===== config.mk =====
export PLATFORM = ihp-sg13g2
export DESIGN_NAME = pipeline_control_flat
export DESIGN_NICKNAME = d
export VERILOG_FILES = /design/src/rtl/pipeline_control_if.sv /design/src/rtl/pipeline_control.sv /design/src/flat_wrapper.sv
export SDC_FILE = /design/constraint.sdc
export NUM_CORES = 1
export LEC_CHECK = 0
export BUFFER_PORTS_ARGS = -buffer_cell sg13g2_buf_4
export CORE_MARGIN = 20
export CORE_UTILIZATION = 48
export DETAILED_ROUTE_END_ITERATION = 10
export GPL_TIMING_DRIVEN = 0
export PLACE_DENSITY = 0.78
export SLEW_MARGIN = 20
export SYNTH_ARGS = -nofsm -noshare
export SYNTH_HDL_FRONTEND = slang
export SYNTH_SLANG_ARGS = --single-unit

===== constraint.sdc =====
create_clock -name clk -period 1.4 [get_ports clk]
set_input_delay 0.28 -clock clk [delete_from_list [all_inputs] [get_ports clk]]
set_output_delay 0.28 -clock clk [all_outputs]
set_load 0.005 [all_outputs]

===== src/rtl/pipeline_control_if.sv =====
// Handshake/control bundle between the fetch/decode datapath and the
// pipeline sequencing/hazard controller.
//   master : datapath side; drives the fetch/decode status and consumes
//            the controls.
//   slave  : controller side; consumes the status and drives the controls.
// Status : endProgram, branchTaken, jump, idExMemRead, idExRd, ifIdRs1,
//          ifIdRs2, ifIdUsesRs2
// Control: pcSelect, stall, ifIdFlush, idExBubble, halted, state, stallCount
interface pipeline_control_if #(
  parameter int STALL_CNT_W = 16
);
  logic                   endProgram;
  logic                   branchTaken;
  logic                   jump;
  logic                   idExMemRead;
  logic [4:0]             idExRd;
  logic [4:0]             ifIdRs1;
  logic [4:0]             ifIdRs2;
  logic                   ifIdUsesRs2;
  logic                   pcSelect;
  logic                   stall;
  logic                   ifIdFlush;
  logic                   idExBubble;
  logic                   halted;
  logic [1:0]             state;
  logic [STALL_CNT_W-1:0] stallCount;

  modport master (
    output endProgram, branchTaken, jump, idExMemRead, idExRd,
           ifIdRs1, ifIdRs2, ifIdUsesRs2,
    input  pcSelect, stall, ifIdFlush, idExBubble, halted, state, stallCount
  );

  modport slave (
    input  endProgram, branchTaken, jump, idExMemRead, idExRd,
           ifIdRs1, ifIdRs2, ifIdUsesRs2,
    output pcSelect, stall, ifIdFlush, idExBubble, halted, state, stallCount
  );
endinterface


===== src/rtl/pipeline_control.sv =====
// Sequencing and hazard controller for the pipelined fetch unit.
// - Selects the start address for the first fetch after reset.
// - Stalls PC/IF-ID and bubbles ID/EX on load-use hazards.
// - Flushes IF/ID on taken branches and jumps.
// - On end of program, drains for DRAIN_CYCLES cycles, then halts.
// Ports:
//   clk   : rising-edge clock
//   reset : synchronous, active-high reset
//   bus   : pipeline_control_if.slave (status in, controls out)
module pipeline_control #(
  parameter int DRAIN_CYCLES = 4,   // 1..15
  parameter int STALL_CNT_W  = 16
) (
  input logic              clk,
  input logic              reset,
  pipeline_control_if.slave bus
);

  typedef enum logic [1:0] {
    START = 2'd0,
    RUN   = 2'd1,
    DRAIN = 2'd2,
    HALT  = 2'd3
  } state_t;

  localparam logic [3:0] DRAIN_LOAD = 4'(DRAIN_CYCLES - 1);

  state_t                 state_q;
  logic [3:0]             drain_q;
  logic [STALL_CNT_W-1:0] cnt_q;

  logic hz;
  logic redirect;
  logic enter_drain;

  // Load-use hazard: the load in EX writes a register the ID instruction reads.
  // x0 never carries a dependency.
  always_comb begin
    hz = bus.idExMemRead && (bus.idExRd != 5'd0) &&
         ((bus.idExRd == bus.ifIdRs1) ||
          (bus.ifIdUsesRs2 && (bus.idExRd == bus.ifIdRs2)));
  end

  // A stall wins over a redirect; the redirect re-presents after the stall.
  assign redirect = ~hz & (bus.branchTaken | bus.jump);
  // An end marker on the wrong path (flushed) or held by a stall is not taken.
  assign enter_drain = bus.endProgram & ~hz & ~redirect;

  always_comb begin
    bus.pcSelect   = 1'b0;
    bus.stall      = 1'b0;
    bus.ifIdFlush  = 1'b0;
    bus.idExBubble = 1'b0;
    bus.halted     = 1'b0;
    if (reset) begin
      bus.pcSelect   = 1'b1;
      bus.ifIdFlush  = 1'b1;
      bus.idExBubble = 1'b1;
    end else begin
      unique case (state_q)
        START: bus.pcSelect = 1'b1;
        RUN: begin
          bus.stall      = hz;
          bus.idExBubble = hz;
          bus.ifIdFlush  = redirect;
        end
        DRAIN: begin
          bus.stall     = 1'b1;
          bus.ifIdFlush = 1'b1;
        end
        HALT: begin
          bus.halted     = 1'b1;
          bus.stall      = 1'b1;
          bus.ifIdFlush  = 1'b1;
          bus.idExBubble = 1'b1;
        end
        default: ;
      endcase
    end
  end

  assign bus.state      = state_q;
  assign bus.stallCount = cnt_q;

  always_ff @(posedge clk) begin
    if (reset) begin
      state_q <= START;
      drain_q <= 4'd0;
      cnt_q   <= '0;
    end else begin
      unique case (state_q)
        START: state_q <= RUN;
        RUN: begin
          if (hz && (cnt_q != {STALL_CNT_W{1'b1}}))
            cnt_q <= cnt_q + 1'b1;
          if (enter_drain) begin
            state_q <= DRAIN;
            drain_q <= DRAIN_LOAD;
          end
        end
        DRAIN: begin
          if (drain_q == 4'd0) state_q <= HALT;
          else                 drain_q <= drain_q - 4'd1;
        end
        HALT: state_q <= HALT;
        default: state_q <= START;
      endcase
    end
  end

endmodule


===== src/flat_wrapper.sv =====
// flat-port wrapper written by rule: the top's interface ports become plain ports
module pipeline_control_flat 
#(
  parameter int DRAIN_CYCLES = 4,           
  parameter int STALL_CNT_W  = 16
)
  (clk, reset, bus_endProgram, bus_branchTaken, bus_jump, bus_idExMemRead, bus_idExRd, bus_ifIdRs1, bus_ifIdRs2, bus_ifIdUsesRs2, bus_pcSelect, bus_stall, bus_ifIdFlush, bus_idExBubble, bus_halted, bus_state, bus_stallCount);
  pipeline_control_if #(.STALL_CNT_W(STALL_CNT_W)) bus_i ();
  input logic clk;
  input logic reset;
  input wire logic [$bits(bus_i.endProgram)-1:0] bus_endProgram;
  input wire logic [$bits(bus_i.branchTaken)-1:0] bus_branchTaken;
  input wire logic [$bits(bus_i.jump)-1:0] bus_jump;
  input wire logic [$bits(bus_i.idExMemRead)-1:0] bus_idExMemRead;
  input wire logic [$bits(bus_i.idExRd)-1:0] bus_idExRd;
  input wire logic [$bits(bus_i.ifIdRs1)-1:0] bus_ifIdRs1;
  input wire logic [$bits(bus_i.ifIdRs2)-1:0] bus_ifIdRs2;
  input wire logic [$bits(bus_i.ifIdUsesRs2)-1:0] bus_ifIdUsesRs2;
  output wire logic [$bits(bus_i.pcSelect)-1:0] bus_pcSelect;
  output wire logic [$bits(bus_i.stall)-1:0] bus_stall;
  output wire logic [$bits(bus_i.ifIdFlush)-1:0] bus_ifIdFlush;
  output wire logic [$bits(bus_i.idExBubble)-1:0] bus_idExBubble;
  output wire logic [$bits(bus_i.halted)-1:0] bus_halted;
  output wire logic [$bits(bus_i.state)-1:0] bus_state;
  output wire logic [$bits(bus_i.stallCount)-1:0] bus_stallCount;
  assign bus_i.endProgram = bus_endProgram;
  assign bus_i.branchTaken = bus_branchTaken;
  assign bus_i.jump = bus_jump;
  assign bus_i.idExMemRead = bus_idExMemRead;
  assign bus_i.idExRd = bus_idExRd;
  assign bus_i.ifIdRs1 = bus_ifIdRs1;
  assign bus_i.ifIdRs2 = bus_ifIdRs2;
  assign bus_i.ifIdUsesRs2 = bus_ifIdUsesRs2;
  assign bus_pcSelect = bus_i.pcSelect;
  assign bus_stall = bus_i.stall;
  assign bus_ifIdFlush = bus_i.ifIdFlush;
  assign bus_idExBubble = bus_i.idExBubble;
  assign bus_halted = bus_i.halted;
  assign bus_state = bus_i.state;
  assign bus_stallCount = bus_i.stallCount;
  pipeline_control #(.DRAIN_CYCLES(DRAIN_CYCLES), .STALL_CNT_W(STALL_CNT_W)) u_core (.clk(clk), .reset(reset), .bus(bus_i));
endmodule

==> flow_summary.ini <==
[global_routing]
grt_max_degree = 9
antenna_found_initial = 0
first_global_vias = 1398
track_usage_pct = 6.79
grt_overflow = 0
grt_pass1_wl_mm = 9.28

[synth]
synthDominantCellAreaShare_pct = 43.0
syn_area_sq_um = 2510
synth.distinct_cells = 31
synth_warnings = 1
syn_inst = 160
netlist_top_cells_area = dfrbpq_1 43%, nor2_1 6.7%, mux2_1 5.8%
ys_ff_latch = 22
seq_area_frac_synth_pct = 43.0
avgSynthCellArea_sq_um = 15.7
synth_area_leader_cell = dfrbpq_1

[layout]
drive_above_1_share_pct = 28.3
mostFrequentLayoutCell = buf_4
most-common-layout-cells = 46 x buf_4, 22 x nor2_1, 22 x tiehi, 20 x buf_1, 16 x dfrbpq_1
synthToLayoutAreaGrowth_pct = 48.7
multiInputGateArea_sq_um = 1340
utilization_pct = 76.1
antenna_cells = 0
fin_nets = 280
layout.cells.non_filler = 258
seq_area_sq_um = 1090
nFillCells = 220

[timing]
drv_fanout = 0
relSlewSlack_pct = 92.2
hold_viol = 0
setup_slack_ns = -0.0287
period_needed_ns = 1.43
fmax_mhz = 700
setup_viol = 2
worstMarginPinSlew_ns = 0.194
fin_crit_sh_pct = 102
finalSetupTns_ns = -0.0339
drv_slew = 0
rsz0062_at_grt = yes
clock-skew-final_ns = 0.00554

[critical_path]
cp_cell_sequence = buf_16 > or4_1 > o21ai_1 > nor2_2 > buf_1 > o21ai_1 > buf_4
required_ns = 1.12
crit_type = in2out
cp_common_cell = o21ai_1
crit_arrival_ns = 1.15
critPathMaxStageDelay_ns = 0.20
path_buf_inv = 3
path_delay_family = simple AND/OR/NAND/NOR gates
startpoint_type = input port
crit_slowest_cell = or4_1
end_kind = output port
crit_fanout = 4

[drt]
via_count = 1413
wl_metal4_um = 340
wl_per_cell_um = 22.8
viasPerCell = 5.48
drc = 0
drt.antenna.violating_nets = 0
firstDrtPassIters = 4
first_iter_violations = 50
metal2Wirelength_mm = 3.05
finalWirelength_mm = 5.89
wl_metal3_mm = 2.50

[place]
routabilityCongestion = 0.580
pre_cts_slack_ns = -0.337
place_hpwl_mm = 4.55
portBuffers = 43
placedCellCount = 230

[clock_network]
hold_buffers = 0
clk_pin_slew_worst_paths_ns = 0.04
numCtsBuffers = 5
clk_latency_ns = 0.19
cts_root_buf = buf_4
cts_tree = built
htreeDepth = 2
cts.sinks = 22
cts_buffer_depth = 2

[power_and_ir_drop]
p_leak_nw = 101
power.density_nw_per_um2 = 348
total_power_mw = 1.30
irDropWorstVdd_mv = 2.29

[floorplan]
dieArea_sq_um = 12600
taps = 0
start_util_pct = 51.2
ioPinCount = 45
die_w_um = 112
num_rows = 18
die_h_um = 112
coreArea_sq_um = 4900

[outcome]
violations = negative setup slack
status = complete, but fails checks

[min_path]
hp-class = in2reg

[run]
maxCapViolCount = 0
[cells by family (layout without fill, tap and decap cells)]
kind of cell	after synthesis	in the layout	share of synthesized area, %
DFF	22	22	43.0
buffers and inverters	15	92	4.12
AOI/OAI and AO/OA	26	26	10.5
xor gates and xnor gates	12	12	6.95
muxes	8	8	5.79
other	1	22	0.289
and+or+nand+nor	76	76	29.4
[worst register-to-register path: stages, from the launching register on]
cell      delay, ns
dfrbpq_2       0.22
and4_1         0.11
buf_2          0.08
nand2_2        0.05
o21ai_1        0.10
buf_1          0.10
nor4_2         0.21
buf_2          0.14
nand2_1        0.08
mux2_1         0.14
[state kept, by name (all words and copies together) (netlist names)]
| name | flops |
|---|---|
| u_core.bus.stallCount | 16 |
| u_core.drain_q | 4 |
| u_core.bus.state | 2 |
[path summary, 6_finish.rpt]
check	startpoint	to	slack [ns]	cells after the start
max	bus_idExRd[2]	bus_ifIdFlush	-0.03	7
min	bus_endProgram	u_core.bus.state[1]$_SDFFE_PP0P_	0.29	3
max reg2reg	u_core.bus.stallCount[0]$_SDFFE_PP0P_	u_core.bus.stallCount[9]$_SDFFE_PP0P_	0.06	9
min reg2reg	u_core.drain_q[3]$_SDFFE_PP0P_	u_core.drain_q[3]$_SDFFE_PP0P_	0.29	2
[layout make-up]
type / count / share of cell area (%)
plain buffers: 4 / 1.17
clock buffers: 5 / 1.95
clock inverters: 2 / 0.292
inverters: 11 / 1.61
multi-input cells: 122 / 35.8
flip-flops and latches: 22 / 29.2
tie cells: 22 / 4.28
repair buffers: 70 / 25.7
[synth_stat cells (all sizes together)]
cell / number
nor3: 6
and4: 4
xor2: 9
nor2: 24
tiehi: 1
and3: 4
xnor2: 3
and2: 2
a221oi: 2
nor4: 2
nand4: 6
or4: 1
mux2: 8
or2: 1
nand3: 5
nand2: 9
dlygate4sd2: 1
inv: 11
o21ai: 9
a21oi: 10
nor2b: 8
a22oi: 1
dfrbpq: 22
a21o: 4
or3: 2
nand2b: 1
nand3b: 1
buf: 3
[per-stage QoR]
| step | cell area [sq um] | hold slack [ns] |
|---|---|---|
| floorplan | 2660 | 0.265 |
| global placement | 3280 | 0.280 |
| detailed placement | 3330 | 0.284 |
| CTS | 3550 | 0.283 |
| global route | 3730 | 0.286 |
| finish | 3730 | 0.287 |
[metal layers]
layer / share of wire (%) / track usage, % / up-vias
Metal1: - / - / 750
Metal4: 5.8 / 0.506 / 0
Metal3: 42 / 10.2 / 47
Metal2: 52 / 17.6 / 616
Metal5: 0 / 0 / -
[where the power goes]
group          switching, mW  internal (mW)
Combinational         0.0727         0.0902
Clock                  0.138          0.136
Sequential           0.00357          0.857
[what timing repair did]
item	CTS	global route
pin swaps	9	11
endpoints found under the setup margin	12	15
gates resized for setup	5	18
setup buffers	12	9
No activity file was read; power rests on OpenSTA's default activity.
